This design was run with modified .lib files in place of the original ASAP7 PDK's. Gate delays, capacitances and power were changed (see the excerpt below), so these are not the results of the original ASAP7. The PDK's .lef, .gds and wire RC files are unchanged.

File: src/rtl/axi_lite_mem_master_if.sv
// AXI-lite channel bundle shared by the memory master and the block-RAM slave.
interface axi_lite_if #(
   parameter int DATA_WIDTH = 32,
   parameter int ADDR_WIDTH = 32
);
   localparam int STRB_WIDTH = DATA_WIDTH / 8;

   logic [ADDR_WIDTH-1:0] awaddr;
   logic [2:0]            awprot;
   logic                  awvalid;
   logic                  awready;
   logic [DATA_WIDTH-1:0] wdata;
   logic [STRB_WIDTH-1:0] wstrb;
   logic                  wvalid;
   logic                  wready;
   logic [1:0]            bresp;
   logic                  bvalid;
   logic                  bready;
   logic [ADDR_WIDTH-1:0] araddr;
   logic [2:0]            arprot;
   logic                  arvalid;
   logic                  arready;
   logic [DATA_WIDTH-1:0] rdata;
   logic [1:0]            rresp;
   logic                  rvalid;
   logic                  rready;

   modport master (
      output awaddr, awprot, awvalid, wdata, wstrb, wvalid, bready,
      output araddr, arprot, arvalid, rready,
      input  awready, wready, bresp, bvalid, arready, rdata, rresp, rvalid
   );

   modport slave (
      input  awaddr, awprot, awvalid, wdata, wstrb, wvalid, bready,
      input  araddr, arprot, arvalid, rready,
      output awready, wready, bresp, bvalid, arready, rdata, rresp, rvalid
   );
endinterface

File: src/rtl/axi_lite_mem_master.sv
// Single-outstanding core memory request port bridged onto an AXI-lite master;
// one request becomes one AR/R or AW/W/B transaction and a one-cycle response.
module axi_lite_mem_master #(
   parameter int DATA_WIDTH = 32,
   parameter int STRB_WIDTH = DATA_WIDTH / 8
) (
   input  logic                  clk,
   input  logic                  rst,
   input  logic                  req_valid,
   output logic                  req_ready,
   input  logic                  req_we,
   input  logic [31:0]           req_addr,
   input  logic [DATA_WIDTH-1:0] req_wdata,
   input  logic [STRB_WIDTH-1:0] req_wstrb,
   output logic                  rsp_valid,
   output logic [DATA_WIDTH-1:0] rsp_rdata,
   output logic                  rsp_err,
   axi_lite_if.master            m_axi
);

   localparam logic [1:0] RESP_OKAY = 2'b00;

   typedef enum logic [2:0] {
      S_IDLE,
      S_AR,
      S_R,
      S_AW_W,
      S_B
   } state_t;

   state_t                r_state;
   state_t                w_state_nxt;

   logic [31:0]           r_addr;
   logic [DATA_WIDTH-1:0] r_wdata;
   logic [STRB_WIDTH-1:0] r_wstrb;
   logic                  r_aw_done;
   logic                  r_w_done;
   logic                  r_rsp_valid;
   logic [DATA_WIDTH-1:0] r_rsp_rdata;
   logic                  r_rsp_err;

   logic                  w_accept;
   logic                  w_misalign;
   logic                  w_arvalid;
   logic                  w_rready;
   logic                  w_awvalid;
   logic                  w_wvalid;
   logic                  w_bready;
   logic                  w_ar_hs;
   logic                  w_r_hs;
   logic                  w_aw_hs;
   logic                  w_w_hs;
   logic                  w_b_hs;
   logic                  w_aw_now;
   logic                  w_w_now;

   always_comb begin
      w_accept   = req_valid && (r_state == S_IDLE);
      w_misalign = (req_addr[1:0] != 2'b00);

      w_arvalid  = (r_state == S_AR);
      w_rready   = (r_state == S_R);
      w_awvalid  = (r_state == S_AW_W) && !r_aw_done;
      w_wvalid   = (r_state == S_AW_W) && !r_w_done;
      w_bready   = (r_state == S_B);

      w_ar_hs    = w_arvalid && m_axi.arready;
      w_r_hs     = w_rready  && m_axi.rvalid;
      w_aw_hs    = w_awvalid && m_axi.awready;
      w_w_hs     = w_wvalid  && m_axi.wready;
      w_b_hs     = w_bready  && m_axi.bvalid;

      // A handshake in the current cycle counts as done for the B transition.
      w_aw_now   = r_aw_done || w_aw_hs;
      w_w_now    = r_w_done  || w_w_hs;
   end

   always_comb begin
      w_state_nxt = r_state;
      case (r_state)
         S_IDLE: if (w_accept && !w_misalign) w_state_nxt = req_we ? S_AW_W : S_AR;
         S_AR:   if (w_ar_hs) w_state_nxt = S_R;
         S_R:    if (w_r_hs) w_state_nxt = S_IDLE;
         S_AW_W: if (w_aw_now && w_w_now) w_state_nxt = S_B;
         S_B:    if (w_b_hs) w_state_nxt = S_IDLE;
         default: w_state_nxt = S_IDLE;
      endcase
   end

   always_ff @(posedge clk) begin
      if (rst) r_state <= S_IDLE;
      else     r_state <= w_state_nxt;
   end

   always_ff @(posedge clk) begin
      if (rst) begin
         r_addr      <= '0;
         r_wdata     <= '0;
         r_wstrb     <= '0;
         r_aw_done   <= 1'b0;
         r_w_done    <= 1'b0;
         r_rsp_valid <= 1'b0;
         r_rsp_rdata <= '0;
         r_rsp_err   <= 1'b0;
      end else begin
         r_rsp_valid <= 1'b0;

         if (w_accept) begin
            r_addr  <= req_addr;
            r_wdata <= req_wdata;
            r_wstrb <= req_wstrb;
            if (w_misalign) begin
               r_rsp_valid <= 1'b1;
               r_rsp_err   <= 1'b1;
               r_rsp_rdata <= '0;
            end
         end

         if (w_r_hs) begin
            r_rsp_valid <= 1'b1;
            r_rsp_rdata <= m_axi.rdata;
            r_rsp_err   <= (m_axi.rresp != RESP_OKAY);
         end

         if (r_state == S_AW_W) begin
            if (w_aw_now && w_w_now) begin
               r_aw_done <= 1'b0;
               r_w_done  <= 1'b0;
            end else begin
               r_aw_done <= w_aw_now;
               r_w_done  <= w_w_now;
            end
         end

         if (w_b_hs) begin
            r_rsp_valid <= 1'b1;
            r_rsp_rdata <= '0;
            r_rsp_err   <= (m_axi.bresp != RESP_OKAY);
         end
      end
   end

   assign req_ready     = (r_state == S_IDLE);
   assign rsp_valid     = r_rsp_valid;
   assign rsp_rdata     = r_rsp_rdata;
   assign rsp_err       = r_rsp_err;

   assign m_axi.araddr  = r_addr;
   assign m_axi.arprot  = 3'b000;
   assign m_axi.arvalid = w_arvalid;
   assign m_axi.rready  = w_rready;
   assign m_axi.awaddr  = r_addr;
   assign m_axi.awprot  = 3'b000;
   assign m_axi.awvalid = w_awvalid;
   assign m_axi.wdata   = r_wdata;
   assign m_axi.wstrb   = r_wstrb;
   assign m_axi.wvalid  = w_wvalid;
   assign m_axi.bready  = w_bready;

endmodule

File: src/flat_wrapper.sv
// flat-port wrapper written by rule: the top's interface ports become plain ports
module axi_lite_mem_master_flat 
#(
   parameter int DATA_WIDTH = 32,
   parameter int STRB_WIDTH = DATA_WIDTH / 8
)
  (clk, rst, req_valid, req_ready, req_we, req_addr, req_wdata, req_wstrb, rsp_valid, rsp_rdata, rsp_err, m_axi_awaddr, m_axi_awprot, m_axi_awvalid, m_axi_wdata, m_axi_wstrb, m_axi_wvalid, m_axi_bready, m_axi_araddr, m_axi_arprot, m_axi_arvalid, m_axi_rready, m_axi_awready, m_axi_wready, m_axi_bresp, m_axi_bvalid, m_axi_arready, m_axi_rdata, m_axi_rresp, m_axi_rvalid);
  axi_lite_if #(.DATA_WIDTH(DATA_WIDTH), .ADDR_WIDTH(32)) m_axi_i ();
  input  logic clk;
  input  logic rst;
  input  logic req_valid;
  output logic req_ready;
  input  logic req_we;
  input  logic [31:0] req_addr;
  input  logic [DATA_WIDTH-1:0] req_wdata;
  input  logic [STRB_WIDTH-1:0] req_wstrb;
  output logic rsp_valid;
  output logic [DATA_WIDTH-1:0] rsp_rdata;
  output logic rsp_err;
  output wire logic [$bits(m_axi_i.awaddr)-1:0] m_axi_awaddr;
  output wire logic [$bits(m_axi_i.awprot)-1:0] m_axi_awprot;
  output wire logic [$bits(m_axi_i.awvalid)-1:0] m_axi_awvalid;
  output wire logic [$bits(m_axi_i.wdata)-1:0] m_axi_wdata;
  output wire logic [$bits(m_axi_i.wstrb)-1:0] m_axi_wstrb;
  output wire logic [$bits(m_axi_i.wvalid)-1:0] m_axi_wvalid;
  output wire logic [$bits(m_axi_i.bready)-1:0] m_axi_bready;
  output wire logic [$bits(m_axi_i.araddr)-1:0] m_axi_araddr;
  output wire logic [$bits(m_axi_i.arprot)-1:0] m_axi_arprot;
  output wire logic [$bits(m_axi_i.arvalid)-1:0] m_axi_arvalid;
  output wire logic [$bits(m_axi_i.rready)-1:0] m_axi_rready;
  input wire logic [$bits(m_axi_i.awready)-1:0] m_axi_awready;
  input wire logic [$bits(m_axi_i.wready)-1:0] m_axi_wready;
  input wire logic [$bits(m_axi_i.bresp)-1:0] m_axi_bresp;
  input wire logic [$bits(m_axi_i.bvalid)-1:0] m_axi_bvalid;
  input wire logic [$bits(m_axi_i.arready)-1:0] m_axi_arready;
  input wire logic [$bits(m_axi_i.rdata)-1:0] m_axi_rdata;
  input wire logic [$bits(m_axi_i.rresp)-1:0] m_axi_rresp;
  input wire logic [$bits(m_axi_i.rvalid)-1:0] m_axi_rvalid;
  assign m_axi_awaddr = m_axi_i.awaddr;
  assign m_axi_awprot = m_axi_i.awprot;
  assign m_axi_awvalid = m_axi_i.awvalid;
  assign m_axi_wdata = m_axi_i.wdata;
  assign m_axi_wstrb = m_axi_i.wstrb;
  assign m_axi_wvalid = m_axi_i.wvalid;
  assign m_axi_bready = m_axi_i.bready;
  assign m_axi_araddr = m_axi_i.araddr;
  assign m_axi_arprot = m_axi_i.arprot;
  assign m_axi_arvalid = m_axi_i.arvalid;
  assign m_axi_rready = m_axi_i.rready;
  assign m_axi_i.awready = m_axi_awready;
  assign m_axi_i.wready = m_axi_wready;
  assign m_axi_i.bresp = m_axi_bresp;
  assign m_axi_i.bvalid = m_axi_bvalid;
  assign m_axi_i.arready = m_axi_arready;
  assign m_axi_i.rdata = m_axi_rdata;
  assign m_axi_i.rresp = m_axi_rresp;
  assign m_axi_i.rvalid = m_axi_rvalid;
  axi_lite_mem_master #(.DATA_WIDTH(DATA_WIDTH), .STRB_WIDTH(STRB_WIDTH)) u_core (.clk(clk), .rst(rst), .req_valid(req_valid), .req_ready(req_ready), .req_we(req_we), .req_addr(req_addr), .req_wdata(req_wdata), .req_wstrb(req_wstrb), .rsp_valid(rsp_valid), .rsp_rdata(rsp_rdata), .rsp_err(rsp_err), .m_axi(m_axi_i));
endmodule
File: config.mk
export PLATFORM = asap7
export DESIGN_NAME = axi_lite_mem_master_flat
export DESIGN_NICKNAME = d
export VERILOG_FILES = /design/src/rtl/axi_lite_mem_master_if.sv /design/src/rtl/axi_lite_mem_master.sv /design/src/flat_wrapper.sv
export SDC_FILE = /design/constraint.sdc
export NUM_CORES = 1
export LEC_CHECK = 0
export BC_NLDM_LIB_FILES = /design/modified/asap7sc7p5t_AO_RVT_FF_nldm_211120.lib /design/modified/asap7sc7p5t_INVBUF_RVT_FF_nldm_220122.lib /design/modified/asap7sc7p5t_OA_RVT_FF_nldm_211120.lib /design/modified/asap7sc7p5t_SIMPLE_RVT_FF_nldm_211120.lib /design/modified/asap7sc7p5t_SEQ_RVT_FF_nldm_220123.lib
export BUFFER_PORTS_ARGS = -buffer_cell BUFx2_ASAP7_75t_R
export CAP_MARGIN = 15
export CORE_MARGIN = 1.2
export CORE_UTILIZATION = 49
export CORNER = BC
export DETAILED_ROUTE_END_ITERATION = 12
export HOLD_SLACK_MARGIN = 10.0
export PLACE_DENSITY_LB_ADDON = 0.2
export SETUP_SLACK_MARGIN = 20.0
export SYNTH_ARGS = -nofsm -noshare
export SYNTH_HDL_FRONTEND = slang
export SYNTH_SLANG_ARGS = --single-unit
File: constraint.sdc
# times in ps, capacitances in fF
create_clock -name clk -period 170 [get_ports clk]
set_input_delay 34 -clock clk [delete_from_list [all_inputs] [get_ports clk]]
set_output_delay 34 -clock clk [all_outputs]
set_load 5 [all_outputs]
File: asap7_excerpts/config.mk
# Excerpt of asap7/config.mk
# The design's config.mk overrides what is set with ?=.
export DONT_USE_CELLS          = *x1p*_ASAP7* *xp*_ASAP7*
export DONT_USE_CELLS          += SDF* ICG*
export IO_PLACER_H             ?= M4
export IO_PLACER_V             ?= M5
export PLACE_DENSITY ?= 0.60
export MIN_ROUTING_LAYER       ?= M2
export MIN_CLK_ROUTING_LAYER   ?= M4
export MAX_ROUTING_LAYER       ?= M7
File: asap7_excerpts/tech.lef
# Excerpt of asap7/lef/asap7_tech_1x_201209.lef
LAYER M2
  TYPE ROUTING ;
  DIRECTION HORIZONTAL ;
  WIDTH 0.018 ;
  PITCH 0.045 0.036 ;
END M2
LAYER M3
  TYPE ROUTING ;
  DIRECTION VERTICAL ;
  PITCH 0.036 ;
  WIDTH 0.018 ;
END M3
LAYER M4
  TYPE ROUTING ;
  DIRECTION HORIZONTAL ;
  PITCH 0.048 ;
  WIDTH 0.024 ;
END M4
LAYER M5
  TYPE ROUTING ;
  DIRECTION VERTICAL ;
  PITCH 0.048 ;
  WIDTH 0.024 ;
END M5
LAYER M6
  TYPE ROUTING ;
  DIRECTION HORIZONTAL ;
  PITCH 0.064 ;
  WIDTH 0.032 ;
END M6
LAYER M7
  TYPE ROUTING ;
  DIRECTION VERTICAL ;
  PITCH 0.064 ;
  WIDTH 0.032 ;
  TYPE ROUTING ;
  DIRECTION VERTICAL ;
END M7
# Excerpt of asap7/lef/asap7sc7p5t_28_R_1x_220121a.lef
SITE asap7sc7p5t
  CLASS CORE ;
  SIZE 0.054 BY 0.270 ;
END asap7sc7p5t
File: asap7_excerpts/setRC.tcl
# Excerpt of asap7/setRC.tcl
# kohm/um and fF/um, for estimates until the routed wires are extracted.
set_layer_rc -layer M2 -resistance 4.62311E-02 -capacitance 1.84542E-01
set_layer_rc -layer M3 -resistance 3.63251E-02 -capacitance 1.53955E-01
set_layer_rc -layer M4 -resistance 2.03083E-02 -capacitance 1.89434E-01
set_layer_rc -layer M5 -resistance 1.93005E-02 -capacitance 1.71593E-01
set_layer_rc -layer M6 -resistance 1.18619E-02 -capacitance 1.76146E-01
set_layer_rc -layer M7 -resistance 1.25311E-02 -capacitance 1.47030E-01
set_wire_rc -signal -resistance 3.23151E-02 -capacitance 1.73323E-01
set_wire_rc -clock -resistance 5.13971E-02 -capacitance 1.44549E-01
File: asap7_excerpts/modified/cells.lib
/* modified .lib (not the original values) */
/* An excerpt, not the whole library; the values are the modified ones that the flow read. Cells:
   for some kinds of gate, the type with the most instances after synthesis (run 1). It also covers
   part of the worst setup path after synthesis (run 1). Some of that path's arcs have their delay
   table, with only the index points near the path's slews and loads. Further tables are examples,
   with their first few index points only. Units and nominal conditions, the same in each file, are
   given once. Everything else is left out. */
/* /design/modified/asap7sc7p5t_AO_RVT_FF_nldm_211120.lib (modified) */
library (asap7sc7p5t_AO_RVT_FF_nldm_211120) {
  delay_model : table_lookup;
  capacitive_load_unit (1,ff);
  leakage_power_unit : "1pW";
  time_unit : "1ps";
  voltage_unit : "1V";
  nom_voltage : 0.77;
  lu_table_template (delay_template_7x7_x1) {
    variable_1 : input_net_transition;
    variable_2 : total_output_net_capacitance;
  }
  cell (AOI21x1_ASAP7_75t_R) {
    area : 0.11664;
    leakage_power () {
      value : 67.8658;
    }
    pin (Y) {
      direction : output;
      function : "(!A1 * !B) + (!A2 * !B)";
      max_capacitance : 23.04;
      timing () {
        related_pin : "A1";
        timing_sense : negative_unate;
        timing_type : combinational;
        cell_rise (delay_template_7x7_x1) {
          index_1 ("5, 10, 20");
          index_2 ("0.36, 0.72, 1.44");
          values ( \
            "3.40184, 3.99249, 5.11789", \
            "3.93776, 4.59438, 5.73927", \
            "4.67098, 5.42706, 6.7769" \
          );
        }
      }
    }
    pin (A1) {
      direction : input;
      capacitance : 1.04142;
    }
    pin (A2) {
      direction : input;
      capacitance : 0.915407;
    }
    pin (B) {
      direction : input;
      capacitance : 1.04296;
    }
  }
}
/* /design/modified/asap7sc7p5t_INVBUF_RVT_FF_nldm_220122.lib (modified) */
library (asap7sc7p5t_INVBUF_RVT_FF_nldm_211120) {
  lu_table_template (delay_template_7x7_x1) {
    variable_1 : input_net_transition;
    variable_2 : total_output_net_capacitance;
  }
  power_lut_template (power_template_7x7_x1) {
    variable_1 : input_transition_time;
    variable_2 : total_output_net_capacitance;
  }
  cell (BUFx2_ASAP7_75t_R) {
    area : 0.0729;
    leakage_power () {
      value : 54.7965;
    }
    pin (Y) {
      direction : output;
      function : "A";
      max_capacitance : 92.16;
      internal_power () {
        related_pin : "A";
        rise_power (power_template_7x7_x1) {
          index_1 ("5, 10, 20");
          index_2 ("1.44, 2.88");
          values ( \
            "0.180246, 0.188471", \
            "0.17485, 0.182013", \
            "0.17027, 0.175274" \
          );
        }
      }
    }
    pin (A) {
      direction : input;
      capacitance : 0.519338;
    }
  }
  cell (BUFx3_ASAP7_75t_R) {
    area : 0.08748;
    pin (Y) {
      direction : output;
      function : "A";
      max_capacitance : 92.16;
      timing () {
        related_pin : "A";
        timing_sense : positive_unate;
        timing_type : combinational;
        cell_rise (delay_template_7x7_x1) {
          index_1 ("5, 10, 20");
          index_2 ("1.44, 2.88, 5.76");
          values ( \
            "8.93131, 10.2184, 12.4497", \
            "10.1084, 11.3788, 13.6016", \
            "12.1856, 13.4712, 15.7037" \
          );
        }
      }
    }
    pin (A) {
      direction : input;
      capacitance : 0.624162;
    }
  }
  cell (BUFx6f_ASAP7_75t_R) {
    area : 0.1458;
    pin (Y) {
      direction : output;
      function : "A";
      max_capacitance : 184.32;
      timing () {
        related_pin : "A";
        timing_sense : positive_unate;
        timing_type : combinational;
        cell_fall (delay_template_7x7_x1) {
          index_1 ("5, 10, 20");
          index_2 ("2.88, 5.76, 11.52");
          values ( \
            "8.97982, 10.2356, 12.3459", \
            "10.2911, 11.5378, 13.6637", \
            "12.6593, 13.9252, 16.0122" \
          );
        }
      }
    }
    pin (A) {
      direction : input;
      capacitance : 1.19984;
    }
  }
  cell (INVx1_ASAP7_75t_R) {
    area : 0.04374;
    leakage_power () {
      value : 28.0499;
    }
    pin (Y) {
      direction : output;
      function : "!A";
      max_capacitance : 46.08;
      timing () {
        related_pin : "A";
        timing_sense : negative_unate;
        timing_type : combinational;
        cell_rise (delay_template_7x7_x1) {
          index_1 ("5, 10, 20");
          index_2 ("0.72, 1.44, 2.88");
          values ( \
            "4.89066, 6.75026, 10.3917", \
            "6.28242, 8.33379, 11.9588", \
            "8.25202, 10.9769, 15.2706" \
          );
        }
      }
    }
    pin (A) {
      direction : input;
      capacitance : 0.567484;
    }
  }
}
/* /design/modified/asap7sc7p5t_OA_RVT_FF_nldm_211120.lib (modified) */
library (asap7sc7p5t_OA_RVT_FF_nldm_211120) {
  lu_table_template (delay_template_7x7_x1) {
    variable_1 : input_net_transition;
    variable_2 : total_output_net_capacitance;
  }
  power_lut_template (power_template_7x7_x1) {
    variable_1 : input_transition_time;
    variable_2 : total_output_net_capacitance;
  }
  cell (OA211x2_ASAP7_75t_R) {
    area : 0.11664;
    leakage_power () {
      value : 72.5142;
    }
    pin (Y) {
      direction : output;
      function : "(A1 * B * C) + (A2 * B * C)";
      max_capacitance : 92.16;
      timing () {
        related_pin : "A2";
        timing_sense : positive_unate;
        timing_type : combinational;
        cell_rise (delay_template_7x7_x1) {
          index_1 ("5, 10");
          index_2 ("1.44, 2.88");
          values ( \
            "14.3724, 16.5803", \
            "15.2858, 17.46" \
          );
        }
      }
      internal_power () {
        related_pin : "C";
        when : "(!A1 * A2 * B)";
        rise_power (power_template_7x7_x1) {
          index_1 ("5, 10, 20");
          index_2 ("1.44, 2.88");
          values ( \
            "0.239452, 0.245712", \
            "0.237232, 0.24328", \
            "0.234476, 0.239585" \
          );
        }
      }
    }
    pin (A1) {
      direction : input;
      capacitance : 0.438344;
    }
    pin (A2) {
      direction : input;
      capacitance : 0.462039;
    }
    pin (B) {
      direction : input;
      capacitance : 0.353984;
    }
    pin (C) {
      direction : input;
      capacitance : 0.362281;
    }
  }
}
/* /design/modified/asap7sc7p5t_SIMPLE_RVT_FF_nldm_211120.lib (modified) */
library (asap7sc7p5t_SIMPLE_RVT_FF_nldm_250407) {
  lu_table_template (delay_template_7x7) {
    variable_1 : input_net_transition;
    variable_2 : total_output_net_capacitance;
  }
  cell (AND2x2_ASAP7_75t_R) {
    area : 0.08748;
    cell_leakage_power : 70.3699;
    leakage_power () {
      value : 70.3699;
    }
    pin (Y) {
      direction : output;
      function : "(A * B)";
      max_capacitance : 92.16;
    }
    pin (A) {
      direction : input;
      capacitance : 0.627735;
    }
    pin (B) {
      direction : input;
      capacitance : 0.640482;
    }
  }
  cell (AND3x4_ASAP7_75t_R) {
    area : 0.20412;
    pin (Y) {
      direction : output;
      function : "(A * B * C)";
      max_capacitance : 184.32;
      timing () {
        related_pin : "A";
        timing_sense : positive_unate;
        timing_type : combinational;
        cell_fall (delay_template_7x7) {
          index_1 ("5, 10");
          index_2 ("5.76, 11.52");
          values ( \
            "12.4676, 15.0852", \
            "13.5185, 16.1472" \
          );
        }
      }
    }
    pin (A) {
      direction : input;
      capacitance : 1.20464;
    }
    pin (B) {
      direction : input;
      capacitance : 1.15519;
    }
    pin (C) {
      direction : input;
      capacitance : 1.19457;
    }
  }
  cell (NAND2x1_ASAP7_75t_R) {
    area : 0.08748;
    cell_leakage_power : 57.688;
    leakage_power () {
      value : 57.688;
    }
    pin (Y) {
      direction : output;
      function : "(!A) + (!B)";
      max_capacitance : 46.08;
      timing () {
        related_pin : "B";
        timing_sense : negative_unate;
        timing_type : combinational;
        cell_rise (delay_template_7x7) {
          index_1 ("5, 10, 20");
          index_2 ("0.72, 1.44, 2.88, 5.76");
          values ( \
            "5.54435, 7.39776, 10.9267, 17.7667", \
            "6.94544, 8.82559, 12.3623, 19.2503", \
            "8.94112, 11.4276, 15.3657, 22.2664" \
          );
        }
      }
    }
    pin (A) {
      direction : input;
      capacitance : 1.18688;
    }
    pin (B) {
      direction : input;
      capacitance : 1.1886;
    }
  }
  cell (NOR2x1_ASAP7_75t_R) {
    area : 0.08748;
    cell_leakage_power : 44.4967;
    leakage_power () {
      value : 44.4967;
    }
    pin (Y) {
      direction : output;
      function : "(!A * !B)";
      max_capacitance : 46.08;
      timing () {
        related_pin : "A";
        timing_sense : negative_unate;
        timing_type : combinational;
        cell_rise (delay_template_7x7) {
          index_1 ("5, 10, 20");
          index_2 ("0.72, 1.44, 2.88");
          values ( \
            "3.98137, 5.08985, 7.25789", \
            "4.69651, 5.84037, 8.01925", \
            "5.61784, 6.98163, 9.40273" \
          );
        }
      }
    }
    pin (A) {
      direction : input;
      capacitance : 0.860658;
    }
    pin (B) {
      direction : input;
      capacitance : 0.87231;
    }
  }
  cell (OR2x2_ASAP7_75t_R) {
    area : 0.08748;
    cell_leakage_power : 116.411;
    leakage_power () {
      value : 116.411;
    }
    pin (Y) {
      direction : output;
      function : "(A) + (B)";
      max_capacitance : 92.16;
      timing () {
        related_pin : "A";
        timing_sense : positive_unate;
        timing_type : combinational;
        cell_rise (delay_template_7x7) {
          index_1 ("5, 10, 20");
          index_2 ("1.44, 2.88");
          values ( \
            "12.1411, 14.1431", \
            "13.4677, 15.4646", \
            "15.968, 17.9648" \
          );
        }
      }
    }
    pin (A) {
      direction : input;
      capacitance : 0.419107;
    }
    pin (B) {
      direction : input;
      capacitance : 0.417591;
    }
  }
  cell (TIELOx1_ASAP7_75t_R) {
    area : 0.04374;
    cell_leakage_power : 1.49701;
    leakage_power () {
      value : 1.49701;
    }
    pin (L) {
      direction : output;
      function : "0";
    }
  }
}
/* /design/modified/asap7sc7p5t_SEQ_RVT_FF_nldm_220123.lib (modified) */
library (asap7sc7p5t_SEQ_RVT_FF_nldm_220123) {
  lu_table_template (delay_template_7x7) {
    variable_1 : input_net_transition;
    variable_2 : total_output_net_capacitance;
  }
  power_lut_template (passive_power_template_7x1) {
    variable_1 : input_transition_time;
  }
  cell (DFFHQNx1_ASAP7_75t_R) {
    area : 0.2916;
    leakage_power () {
      value : 128.093;
    }
    pin (QN) {
      direction : output;
      function : "IQN";
      max_capacitance : 46.08;
      timing () {
        related_pin : "CLK";
        timing_sense : non_unate;
        timing_type : rising_edge;
        cell_fall (delay_template_7x7) {
          index_1 ("5, 10");
          index_2 ("1.44, 2.88, 5.76");
          values ( \
            "28.9891, 33.6681, 40.8447", \
            "30.2269, 34.907, 42.0827" \
          );
        }
      }
    }
    pin (CLK) {
      direction : input;
      capacitance : 0.485469;
      internal_power () {
        when : "(!D * !QN)";
        fall_power (passive_power_template_7x1) {
          index_1 ("5, 10");
          values ( \
            "0.897824, 0.890577" \
          );
        }
      }
    }
    pin (D) {
      direction : input;
      capacitance : 0.577855;
    }
    ff (IQN,IQNN) {
      clocked_on : "CLK";
      next_state : "!D";
    }
  }
}
Results with the modified .lib:
# Word-level counts from Yosys, hierarchy flattened
# Cells that the tools add are included.
# word_totals
ff_bits	107
inputBits	113
output_inout_bits	146
elab_cells	65
# classes
n_eq_ne	9
muxes	20
n_reduce_logical	27
# ops
cell	n
two-way mux 32 bit	3
two-way mux 3 bit	5
case mux 3 bit (5 select lines)	1
logical AND 1 bit	10
two-way mux 1 bit	10
inequality test 2 x 1 -> 1 bit, second input constant	5
nonzero test 2 bit	5
equality test 3 x 2 -> 1 bit, second input constant	2
nonzero test 3 bit	2
AND reduction 5 bit	1
AND reduction 2 bit	2
equality test 3 x 1 -> 1 bit, second input constant	1
equality test 3 bit, second input constant	1
zero test 1 bit	3
zero test 3 bit	1
logical OR 1 bit	2
two-way mux 2 bit	1
OR reduction 2 bit	1

# Depth between registers and ports, before layout
# Gate-level depths: netlist (run 1).
# depth
ltp_word	7
ltp_mapped	8
ltp_nobuf	5

# Worst setup path after synthesis (run 1)
# OpenSTA, ideal clock, no wires.
# synth_timing
kind	register to register
start	register u_core.r_state[2]
end	register u_core.r_addr[30] (netlist: u_core.m_axi.araddr[30])
setup_ps	11.9
arrival_time_ps	118.6
required_time_ps	158.1
path_slack_ps	39.4
stages_incl_launch_ff	8
n_path_buf	4
period_less_slack_ps	130.6
path_cell_list	DFFHQNx1 > BUFx6f > AND3x4 > NAND2x1 > BUFx3 > BUFx3 > OA211x2 > BUFx3
# synth_via
elab_chain_len	2
# synth_lines
element	line_no	text
start: declaration	axi_lite_mem_master.sv:31	state_t r_state;
start signal: assignment	axi_lite_mem_master.sv:93	else r_state <= w_state_nxt;
zero test 3 bit	--	
net req_ready	flat_wrapper.sv:12	output logic req_ready;
logical AND 1 bit	axi_lite_mem_master.sv:59	w_accept = req_valid && (r_state == S_IDLE);
end signal: assignment	axi_lite_mem_master.sv:110	r_addr <= req_addr;
end: declaration	axi_lite_mem_master.sv:34	logic [31:0] r_addr;
# The timed path passes the listed nets, and every way through them passes these cells.
# A chain may end at the register's enable or synchronous reset.

# Worst setup path in the final report (run 1)
# layout_timing
start	register u_core.r_state[1]
end	output port req_ready
# layout_via
elab_chain_len	1
# layout_lines
element	line_no	text
zero test 3 bit	axi_lite_mem_master.sv:144	assign req_ready = (r_state == S_IDLE);
end: declaration	flat_wrapper.sv:12	
# No other way between the ends.

# The excerpt's cells in the synthesized netlist (run 1)
# synth_cell_usage
cell	n	total_area_um2
INVx1	112	4.899
BUFx2	111	8.092
DFFHQNx1	107	31.201
OA211x2	72	8.398
OR2x2	72	6.299
NOR2x1	39	3.412
AND2x2	36	3.149
BUFx3	24	2.100
BUFx6f	5	0.729
NAND2x1	4	0.350
AOI21x1	2	0.233
AND3x4	1	0.204
TIELOx1	1	0.044
other types (13)	58	6.474
total	644	75.583

# Cell delays on the worst setup path before layout (run 1)
# OpenSTA, ideal clock, no wires.
# synth_launch
kind	register to register
launch_clock_arrival_ps	0.0
# synth_path_arcs
cell	pins	edges	input_slew_ps	load_fF	cell_delay_ps	t_out_ps
DFFHQNx1	CLK->QN	rise->fall	0.0	1.93	29.3	29.3
BUFx6f	A->Y	fall->fall	16.1	8.26	13.9	43.2
AND3x4	A->Y	fall->fall	8.2	7.34	13.9	57.1
NAND2x1	B->Y	fall->rise	9.1	2.70	11.7	68.8
BUFx3	A->Y	rise->rise	18.5	4.94	14.7	83.5
BUFx3	A->Y	rise->rise	10.2	4.62	12.8	96.3
OA211x2	A2->Y	rise->rise	9.6	0.62	14.0	110.2
BUFx3	A->Y	rise->rise	5.9	0.58	8.4	118.6
# synth_path_end
arrival_time_ps	118.6
required_time_ps	158.1
path_slack_ps	39.4

Results with the modified .lib:
==> impl_metrics.sql, run 1 <==
INSERT INTO impl_metrics (metric_group, metric, value, unit) VALUES
('die', 'ios', '259', ''),
('pwr', 'power.static_leakage', '48.8', 'nW'),
('sta', 'fin_crit_sh', '90.5', '%'),
('cells_and_area', 'multi_input_comb_area', '27.8', 'µm²'),
('clocking', 'h-tree-depth', '3', ''),
('die', 'die-area', '220', 'µm²'),
('logic_synthesis', 'synth.distinct_cells', '26', ''),
('cells_and_area', 'insertedDiodeCount', '0', ''),
('logic_synthesis', 'ys_seq_area_share', '41.3', '%'),
('cells_and_area', 'nNetsFinal', '975', ''),
('grt', 'wire_length_of_the_first_global_routing_pass', '2650', 'µm'),
('sta', 'finalSetupViolCount', '0', ''),
('logic_synthesis', 'synth.avg_cell_area', '0.117', 'µm²'),
('logic_synthesis', 'synthCells', '644', ''),
('clocking', 'cts_inserted_buffers', '9', ''),
('sta', 'timing_max_transition_violations_final', '0', ''),
('clocking', 'clock_latency', '37', 'ps'),
('clocking', 'clockBufferDepth', '2', ''),
('logic_synthesis', 'yosysWarnings', '1', ''),
('sta', 'timing.clock.skew', '2.51', 'ps'),
('clocking', 'clk_pin_slew', '17', 'ps'),
('die', 'num_rows', '45', ''),
('routing', 'detail_route.wirelength.m2', '595', 'µm'),
('die', 'floorplan.die.height', '14.8', 'µm'),
('sta', 'rsz_0062_raised_after_global_routing', 'yes', ''),
('cells_and_area', 'synthToLayoutAreaGrowth', '25.3', '%'),
('sta', 'period_needed', '154', 'ps'),
('worst_setup_path', 'type_of_the_setup_path_with_the_least_slack', 'flip-flop to primary output', ''),
('grt', 'grt-busiest-layer', 'M2', ''),
('routing', 'm4_wirelength', '228', 'µm'),
('clocking', 'clock_tree.root_cell', 'BUFx4', ''),
('routing', 'drt_wl_total', '1760', 'µm'),
('routing', 'detail_route.first_pass.iterations', '3', ''),
('sta', 'achievable_frequency', '6500', 'MHz'),
('logic_synthesis', 'synth.cell_area', '75.6', 'µm²'),
('grt', 'grt_util_all_layers', '9.46', '%'),
('grt', 'grt_pass1_vias', '5726', ''),
('hold_path', 'hold_path.class', 'input port to flip-flop', ''),
('routing', 'drt_drc_violations_left', '0', ''),
('place', 'numPortBuffers', '252', ''),
('grt', 'grt_util_m4', '4.63', '%'),
('grt', 'grt_util_m2', '18.4', '%'),
('worst_setup_path', 'worst_ep_required_time', '136', 'ps'),
('logic_synthesis', 'proportion_of_synthesized_flip_flops_having_asynchronous_set_or_reset', '0', '%'),
('sta', 'slew-limit-headroom', '79.7', '%'),
('cells_and_area', 'regArea', '31.2', 'µm²'),
('die', 'floorplan.die.width', '14.8', 'µm'),
('sta', 'fin_tns_setup', '0', 'ps'),
('grt', 'grt_use_m3', '18.1', '%'),
('logic_synthesis', 'synth.ff_latch_count', '107', ''),
('routing', 'route.m3.wl', '778', 'µm'),
('worst_setup_path', 'cp_max_fo', '7', ''),
('place', 'place.gp.congestion', '0.563', ''),
('routing', 'drt-initial-drc-count', '96', ''),
('pwr', 'power.density_cell_area', '42900', 'nW/µm²'),
('grt', 'grt_start_max_net_pins', '55', ''),
('routing', 'total_number_of_vias', '5774', ''),
('sta', 'max_slew.worst_pin.slew', '65.1', 'ps'),
('logic_synthesis', 'synth_flop_cell', 'DFFHQNx1', ''),
('pwr', 'vdd_drop_max', '7.75', 'mV'),
('grt', 'overflow', '0', ''),
('sta', 'final-hold-violation-count', '0', ''),
('worst_setup_path', 'rr_worst_depth', '6', ''),
('clocking', 'cts_tree', 'built', ''),
('die', 'core_area', '150', 'µm²'),
('routing', 'avgRoutedWirePerCell', '1.84', 'µm'),
('cells_and_area', 'layout-drive-gt1-share', '67.6', '%'),
('worst_setup_path', 'cp_data_arrival_time', '120', 'ps'),
('sta', 'hold_slack', '12.8', 'ps'),
('place', 'detailedPlacementHpwl', '1270', 'µm'),
('hold_path', 'whs_path_depth', '4', ''),
('job', 'maxCapViolations', '0', ''),
('cells_and_area', 'fill_cells', '821', ''),
('outcome', 'run_status', 'finished, final reports clean', ''),
('clocking', 'cts_num_sinks', '107', ''),
('worst_setup_path', 'cp-end-kind', 'primary output', ''),
('routing', 'post_dr_vias_cell', '6.03', ''),
('routing', 'ant_nets', '0', ''),
('die', 'starting_density_of_the_core', '50.3', '%'),
('worst_setup_path', 'worst_setup_path_start_kind', 'flip-flop', '');
-- worst max-delay path, stage by stage, from the launching register on --
cell and delay, ps:
DFFHQNx2 45, BUFx6f 13, AND3x4 12, BUFx6f 10
-- path summary, 6_finish.rpt --
path | from | end | slack (ps)
setup reg to reg | u_core.r_state[1] | u_core.m_axi.araddr[31] | 19
hold / removal | m_axi_bresp[0] | u_core.rsp_err | 13
setup / recovery | u_core.r_state[1] | req_ready | 16
hold reg to reg | u_core.rsp_err | u_core.rsp_err | 34
-- cell families after synthesis --
family	after synthesis	synth area share, %
AO/OA/AOI/OAI	116	17.1
buffers and inverters	255	22.0
flip-flops	107	41.3
other	1	0.0579
AND/OR/NAND/NOR	165	19.5
-- cell usage after synthesis (2+ instances only) --
cell type    n  share of area (%)
OA21x2      36                4.9
AOI21x1      2               0.31
OR2x2       72                8.3
OA211x2     72                 11
BUFx2      111                 11
NOR3x1       2               0.42
AO21x1       2               0.23
OR3x1        4               0.46
AND3x1       4               0.46
NOR2x1      39                4.5
BUFx3       24                2.8
INVx1      112                6.5
NAND2x1      4               0.46
BUFx12f      3                1.0
DFFHQNx1   107                 41
BUFx6f       5               0.96
AND2x2      36                4.2
-- area by class of cell --
cell class | count | share of cell area [%]
clock buffers | 11 | 1.17
well taps | 90 | 2.77
inverters | 112 | 5.20
flip-flops and latches | 107 | 33.0
tie cells | 6 | 0.277
repair buffers | 345 | 27.8
multi-input cells | 281 | 29.4
clock inverters | 5 | 0.416
-- stage by stage --
| stage | cell area, µm² | instances | worst slack (ps) | power, mW | util [%] |
|---|---|---|---|---|---|
| floorplan | 75.8 | 649 | 39.4 | 3.45 | - |
| global placement | 86.1 | 858 | 30.9 | 3.53 | 57.3 |
| detailed placement | 86.1 | 858 | 29.2 | 3.55 | 57.3 |
| CTS | 94.0 | 950 | 15.8 | 4.06 | 62.6 |
| global route | 94.7 | 957 | 12.2 | 4.19 | 63.0 |
| finish | 94.7 | 957 | 16.2 | 4.06 | 63.0 |
-- metal layers --
metal  part of all wire [%]  vias up
M7                        0        -
M6                        0        0
M5                      9.1        0
M4                       13      160
M3                       44      439
M2                       34     2856
M1                        -     2319
-- cell usage in the layout, fill, tap and decap left out, types with 2 or more instances in the layout --
cell type and count:
OA211x2 72, NOR3x1 2, OA21x2 36, INVx2 2, AO21x1 2, AND3x4 2, INVx3 4, BUFx2 319
AOI21x1 2, INVx1 110, OR2x2 72, TIELOx1 6, AND3x1 3, BUFx6f 10, DFFHQNx2 3, BUFx4 10
NOR2x1 39, BUFx4f 3, AND2x2 36, NAND2x1 4, BUFx3 13, DFFHQNx1 104, OR3x1 4
-- flip-flops by register name, summed over array words and instances (netlist names) --
signal and cells:
u_core.rsp_err 1, u_core.m_axi.araddr 32, u_core.rsp_rdata 32, u_core.r_aw_done 1, u_core.rsp_valid 1, u_core.m_axi.wstrb 4
u_core.m_axi.wdata 32, u_core.r_w_done 1, u_core.r_state 3
-- report_power, final --
part           internal, mW  leakage, nW  switching, mW
registers              1.62         14.9         0.0732
clock network         0.137        0.752          0.306
logic                 0.841         33.2           1.09
total                  2.60         48.8           1.47
-- what timing repair did --
action	4_1_cts	5_1_grt
endpoints found under the hold margin	66	6
cloned	0	1
hold buffers	66	6
pin swaps	3	1
setup endpoints to repair	6	60
setup buffers	10	0
resized for setup	19	7
No activity file was read; power rests on OpenSTA's default activity.
==> run 2, diff against run 1 <==
CELL_PAD_IN_SITES_DETAIL_PLACEMENT = 0   (was unset)
CELL_PAD_IN_SITES_GLOBAL_PLACEMENT = 2   (was unset)
CORE_ASPECT_RATIO = 2   (was unset)
CORE_UTILIZATION = 29   (was 49)
GPL_TIMING_DRIVEN = 0   (was unset)
Results with the modified .lib:
==> run 2 against run 1 <==
Sequential share of layout area is 2.6 points lower. Critical path depth is 1 higher. Fmax is 6.9% higher. Critical endpoint is now m_axi_bready. Largest power group unchanged.
==> impl_metrics.sql, run 2 (same netlist as run 1, synthesis figures left out) <==
INSERT INTO impl_metrics (metric_group, metric, value, unit) VALUES
('cells_and_area', 'final_core_util', '39.9', '%'),
('cells_and_area', 'regArea', '31.2', 'µm²'),
('place', 'numPortBuffers', '252', ''),
('hold_path', 'worst_hold_path.endpoint', 'u_core.rsp_err', ''),
('sta', 'postLayoutSetupSlackWorst', '26.1', 'ps'),
('clocking', 'cts_num_sinks', '107', ''),
('clocking', 'cts_inserted_buffers', '9', ''),
('sta', 'hold_slack', '15.5', 'ps'),
('clocking', 'h-tree-depth', '3', ''),
('pwr', 'post_layout_total_power', '4.60', 'mW'),
('routing', 'drt-initial-drc-count', '49', ''),
('clocking', 'clock_latency', '33', 'ps'),
('routing', 'drt_drc_violations_left', '0', ''),
('pwr', 'power.static_leakage', '51.9', 'nW'),
('die', 'floorplan.die.width', '13.8', 'µm'),
('worst_setup_path', 'cp_data_arrival_time', '110', 'ps'),
('cells_and_area', 'layout-drive-gt1-share', '68.9', '%'),
('hold_path', 'whs_path_depth', '3', ''),
('grt', 'grt_start_max_net_pins', '18', ''),
('grt', 'wire_length_of_the_first_global_routing_pass', '3020', 'µm'),
('worst_setup_path', 'reg2reg_setup_slack', '29', 'ps'),
('sta', 'fin_tns_setup', '0', 'ps'),
('sta', 'rsz_0062_raised_after_global_routing', 'yes', ''),
('worst_setup_path', 'rr_startpoint', 'u_core.r_state[1]', ''),
('worst_setup_path', 'worst_setup_path_start_kind', 'flip-flop', ''),
('worst_setup_path', 'cp_max_fo', '8', ''),
('grt', 'grt_util_all_layers', '6.98', '%'),
('cells_and_area', 'multi_input_comb_area', '27.8', 'µm²'),
('cells_and_area', 'insertedDiodeCount', '0', ''),
('sta', 'final-hold-violation-count', '0', ''),
('worst_setup_path', 'cp-end-kind', 'primary output', ''),
('clocking', 'clockBufferDepth', '2', ''),
('routing', 'ant_nets', '0', ''),
('die', 'starting_density_of_the_core', '29.4', '%'),
('sta', 'achievable_frequency', '6950', 'MHz'),
('cells_and_area', 'final_common_cell', 'BUFx2', ''),
('routing', 'detail_route.first_pass.iterations', '4', ''),
('pwr', 'vdd_drop_max', '7.96', 'mV'),
('worst_setup_path', 'rr_worst_depth', '8', ''),
('place', 'place.gp.congestion', '0.527', ''),
('clocking', 'clock_tree.root_cell', 'BUFx8', ''),
('sta', 'timing_max_transition_violations_final', '0', ''),
('place', 'detailedPlacementHpwl', '1580', 'µm'),
('hold_path', 'hold_path.class', 'input port to flip-flop', ''),
('job', 'maxCapViolations', '0', ''),
('sta', 'slew-limit-headroom', '84.7', '%'),
('sta', 'timing.clock.skew', '2.65', 'ps'),
('grt', 'overflow', '0', ''),
('die', 'num_rows', '84', ''),
('cells_and_area', 'most-common-layout-cells', 'BUFx2 (359), INVx1 (111), DFFHQNx1 (107), OR2x2 (72), OA211x2 (72)', ''),
('die', 'die-area', '349', 'µm²'),
('cells_and_area', 'fill_cells', '1436', ''),
('routing', 'post_dr_vias_cell', '5.24', ''),
('grt', 'grt_pass1_vias', '5597', ''),
('place', 'detailedPlace.worstSlack', '24.7', 'ps'),
('routing', 'total_number_of_vias', '5697', ''),
('routing', 'avgRoutedWirePerCell', '1.82', 'µm'),
('cells_and_area', 'nNetsFinal', '1028', ''),
('die', 'floorplan.die.height', '25.2', 'µm'),
('pwr', 'power.density_cell_area', '44800', 'nW/µm²'),
('clocking', 'clk_pin_slew', '12', 'ps'),
('hold_path', 'worst_hold_launch', 'rst', ''),
('die', 'core_area', '257', 'µm²'),
('worst_setup_path', 'worst_ep_required_time', '136', 'ps'),
('worst_setup_path', 'critical_path.reg2reg.endpoint', 'u_core.rsp_rdata[18]', ''),
('clocking', 'cts_tree', 'built', ''),
('outcome', 'run_status', 'finished, final reports clean', ''),
('cells_and_area', 'synthToLayoutAreaGrowth', '35.9', '%'),
('worst_setup_path', 'type_of_the_setup_path_with_the_least_slack', 'flip-flop to primary output', ''),
('sta', 'finalSetupViolCount', '0', ''),
('sta', 'period_needed', '144', 'ps'),
('routing', 'drt_wl_total', '1980', 'µm'),
('die', 'ios', '259', ''),
('sta', 'max_slew.worst_pin.slew', '49.1', 'ps'),
('sta', 'fin_crit_sh', '84.7', '%');
run 2: cell count changes in the layout (fill, tap and decap cells not counted), sizes merged:
cell	previous run	this run
INV	117	116
BUF	356	410
run 2: power by group:
part	leakage [nW]	switching, mW	internal (mW)
Sequential	14.7	0.0587	1.62
Clock	1.92	0.336	0.393
Combinational	35.2	1.16	1.03
run 2: worst max path at each step:
stage	startpoint	end	slack [ps]	cells after the start
6_report	u_core.r_state[2]	m_axi_bready	26	4
5_1_grt	u_core.r_state[2]	m_axi_bready	18	4
4_1_cts	u_core.r_state[2]	m_axi_bready	21	4
3_5_place_dp	req_valid	u_core.m_axi.wdata[1]	25	7
3_3_place_gp	req_valid	u_core.m_axi.wdata[3]	25	7
2_1_floorplan	u_core.r_state[2]	u_core.m_axi.araddr[30]	39	7
run 2: metal layers:
| metal | GRT usage, % | vias to the layer above | wire length [µm] |
|---|---|---|---|
| M1 | - | 2425 | - |
| M6 | 0 | 0 | 0 |
| M4 | 4.33 | 105 | 240 |
| M7 | 0 | - | 0 |
| M2 | 15.3 | 2820 | 849 |
| M3 | 11.3 | 343 | 752 |
| M5 | 4.02 | 4 | 137 |
run 2: worst max-delay path, stage by stage, from the launching register on:
cell	delay, ps
DFFHQNx1	32
BUFx6f	14
INVx3	6
AND3x1	11
BUFx3	12
run 2: cell type report:
class	instances	share of cell area [%]
Tap cell	168	4.77
Timing Repair Buffer	255	18.2
Buffer	143	11.4
Tie cell	6	0.255
Sequential cell	107	30.4
Inverter	112	4.80
Clock buffer	12	2.81
Clock inverter	4	0.312
Multi-Input combinational cell	281	27.0
run 2: stage by stage:
stage,std cells,instance area [µm²]
after global placement,1069,99.1
after detailed placement,1069,99.1
after floorplan,649,75.8
after global routing,1088,103
after CTS,1088,103
final,1088,103
run 2: what timing repair did:
action / 4_1_cts / 5_1_grt
setup buffers: 2 / 0
setup endpoints to repair: 2 / 5
gates resized for setup: 2 / 8
hold buffers: 1 / 0
hold endpoints to repair: 2 / 0
==> run 3, diff against run 2 <==
clock period = 145 ps   (was 170 ps; I/O delays follow)
Results with the modified .lib:
==> run 3 against run 2 <==
Global-route usage rose by 0.21 points. Total power rose by 28%. First-iteration DRC count rose by 16%. Sequential share of layout area fell by 2.4 points. Clock power fell by 0.7%. Critical path type is now flip-flop to flip-flop.
==> impl_metrics.sql, run 3 (same netlist as run 1, synthesis figures left out) <==
INSERT INTO impl_metrics (metric_group, metric, value, unit) VALUES
('outcome', 'run_status', 'finished, final reports clean', ''),
('sta', 'final-hold-violation-count', '0', ''),
('sta', 'timing_max_transition_violations_final', '0', ''),
('die', 'die-area', '349', 'µm²'),
('die', 'floorplan.die.width', '13.8', 'µm'),
('grt', 'grt_start_max_net_pins', '17', ''),
('sta', 'timing.clock.skew', '2.74', 'ps'),
('worst_setup_path', 'crit_path_max_incr_delay', '36', 'ps'),
('routing', 'drt_drc_violations_left', '0', ''),
('cells_and_area', 'most-common-layout-cells', 'BUFx2 (261), DFFHQNx1 (107), BUFx3 (97), INVx1 (79)', ''),
('worst_setup_path', 'path_delay_family', 'buffers and inverters', ''),
('die', 'ios', '259', ''),
('cells_and_area', 'final_common_cell', 'BUFx2', ''),
('clocking', 'clock_tree.root_cell', 'BUFx8', ''),
('sta', 'finalSetupViolCount', '0', ''),
('worst_setup_path', 'timing.critical_path.cells', 'BUFx3 > AND4x2 > BUFx6f > AO32x1 > BUFx6f > BUFx6f > NOR2x2 > AO221x1 > AOI21x1', ''),
('hold_path', 'hold_path.class', 'input port to flip-flop', ''),
('grt', 'overflow', '0', ''),
('cells_and_area', 'insertedDiodeCount', '0', ''),
('die', 'starting_density_of_the_core', '29.4', '%'),
('clocking', 'clockBufferDepth', '2', ''),
('sta', 'period_needed', '142', 'ps'),
('worst_setup_path', 'timing.critical_path.mode_cell', 'BUFx6f', ''),
('cells_and_area', 'nNetsFinal', '1060', ''),
('worst_setup_path', 'critPathBufInv', '4', ''),
('clocking', 'clk_pin_slew', '12', 'ps'),
('clocking', 'h-tree-depth', '3', ''),
('worst_setup_path', 'worst_setup_path_start_kind', 'flip-flop', ''),
('cells_and_area', 'layout-drive-gt1-share', '75.3', '%'),
('sta', 'slew-limit-headroom', '85.6', '%'),
('routing', 'drt_wl_total', '2060', 'µm'),
('routing', 'routed.top_layer', 'M5', ''),
('grt', 'wire_length_of_the_first_global_routing_pass', '3120', 'µm'),
('place', 'dpl-instance-area', '99.3', 'µm²'),
('routing', 'm4_wirelength', '261', 'µm'),
('place', 'detailedPlacementHpwl', '1540', 'µm'),
('die', 'floorplan.die.height', '25.2', 'µm'),
('routing', 'avgRoutedWirePerCell', '1.84', 'µm'),
('worst_setup_path', 'type_of_the_setup_path_with_the_least_slack', 'flip-flop to flip-flop', ''),
('clocking', 'cts_inserted_buffers', '9', ''),
('worst_setup_path', 'critical-path-slowest-cell', 'DFFHQNx1', ''),
('pwr', 'power.density_cell_area', '52700', 'nW/µm²'),
('routing', 'detail_route.wirelength.m2', '892', 'µm'),
('place', 'numPortBuffers', '252', ''),
('clocking', 'cts_tree', 'built', ''),
('pwr', 'post_layout_total_power', '5.88', 'mW'),
('clocking', 'clock_latency', '33', 'ps'),
('sta', 'fin_crit_sh', '97.6', '%'),
('routing', 'ant_nets', '0', ''),
('routing', 'post_dr_vias_cell', '5.34', ''),
('sta', 'max_slew.worst_pin.slew', '46.1', 'ps'),
('worst_setup_path', 'cp_max_fo', '6', ''),
('die', 'num_rows', '84', ''),
('sta', 'achievable_frequency', '7060', 'MHz'),
('routing', 'route.m3.wl', '800', 'µm'),
('worst_setup_path', 'cp-end-kind', 'flip-flop', ''),
('routing', 'total_number_of_vias', '5986', ''),
('cells_and_area', 'finish.instance_area', '112', 'µm²'),
('clocking', 'cts_num_sinks', '107', ''),
('grt', 'grt_util_all_layers', '7.18', '%'),
('grt', 'grt_pass1_vias', '5767', ''),
('sta', 'rsz_0062_raised_after_global_routing', 'yes', ''),
('routing', 'detail_route.first_pass.iterations', '4', ''),
('cells_and_area', 'synthToLayoutAreaGrowth', '47.7', '%'),
('sta', 'hold_slack', '12.8', 'ps'),
('pwr', 'vdd_drop_max', '8.22', 'mV'),
('worst_setup_path', 'worst_ep_required_time', '171', 'ps'),
('job', 'maxCapViolations', '0', ''),
('die', 'core_area', '257', 'µm²'),
('worst_setup_path', 'cp_data_arrival_time', '167', 'ps'),
('sta', 'fin_tns_setup', '0', 'ps'),
('pwr', 'power.static_leakage', '58.3', 'nW'),
('place', 'place.gp.congestion', '0.543', ''),
('routing', 'drt-initial-drc-count', '57', '');
-- run 3: where the power goes --
part / internal (mW) / switching, mW
clock network: 0.344 / 0.381
logic: 1.65 / 1.51
registers: 1.90 / 0.0889
-- run 3: final cells by class --
cell class / count / area (µm²)
Clock inverter: 3 / 0.248
Inverter: 112 / 5.42
Buffer: 143 / 13.6
Tie cell: 6 / 0.262
Sequential cell: 107 / 31.2
Fill cell: 1441 / 146
Clock buffer: 13 / 2.32
Timing Repair Buffer: 287 / 24.8
Multi-Input combinational cell: 281 / 28.9
Tap cell: 168 / 4.90
-- run 3: path summary, 6_finish.rpt --
check	from	slack [ps]	end	cells after the start
min reg2reg	u_core.rsp_err	34	u_core.rsp_err	2
max	u_core.r_state[2]	3	u_core.rsp_err	9
min	m_axi_bresp[1]	13	u_core.rsp_err	4
max reg2reg	u_core.r_state[2]	3	u_core.rsp_err	9
-- run 3: through the flow --
step / setup slack [ps] / util, % / std cells
after floorplan: 17.7 / - / 649
after global placement: 6.92 / 38.6 / 1069
after detailed placement: 6.93 / 38.6 / 1069
after CTS: 2.60 / 42.1 / 1117
after global routing: -0.315 / 43.4 / 1120
final: 3.44 / 43.4 / 1120
-- run 3: timing repair --
item / in CTS / in global routing
cloned: 11 / 1
pin swaps: 4 / 38
endpoints found under the setup margin: 127 / 142
endpoints found under the hold margin: 2 / 0
gates resized for setup: 151 / 116
hold buffers: 2 / 0
setup buffers: 19 / 2
-- run 3: routing by layer --
metal / GRT usage, % / vias to the layer above
M1: - / 2489
M2: 16.5 / 3037
M3: 11.6 / 371
M4: 4.69 / 89
M5: 3.09 / 0
M6: 0 / 0
M7: 0 / -
-- run 3: worst register-to-register path, stage by stage (launching register included) --
cell and delay [ps]:
DFFHQNx1 36, BUFx3 12, AND4x2 18, BUFx6f 11
AO32x1 13, BUFx6f 13, BUFx6f 11, NOR2x2 3
AO221x1 13, AOI21x1 4
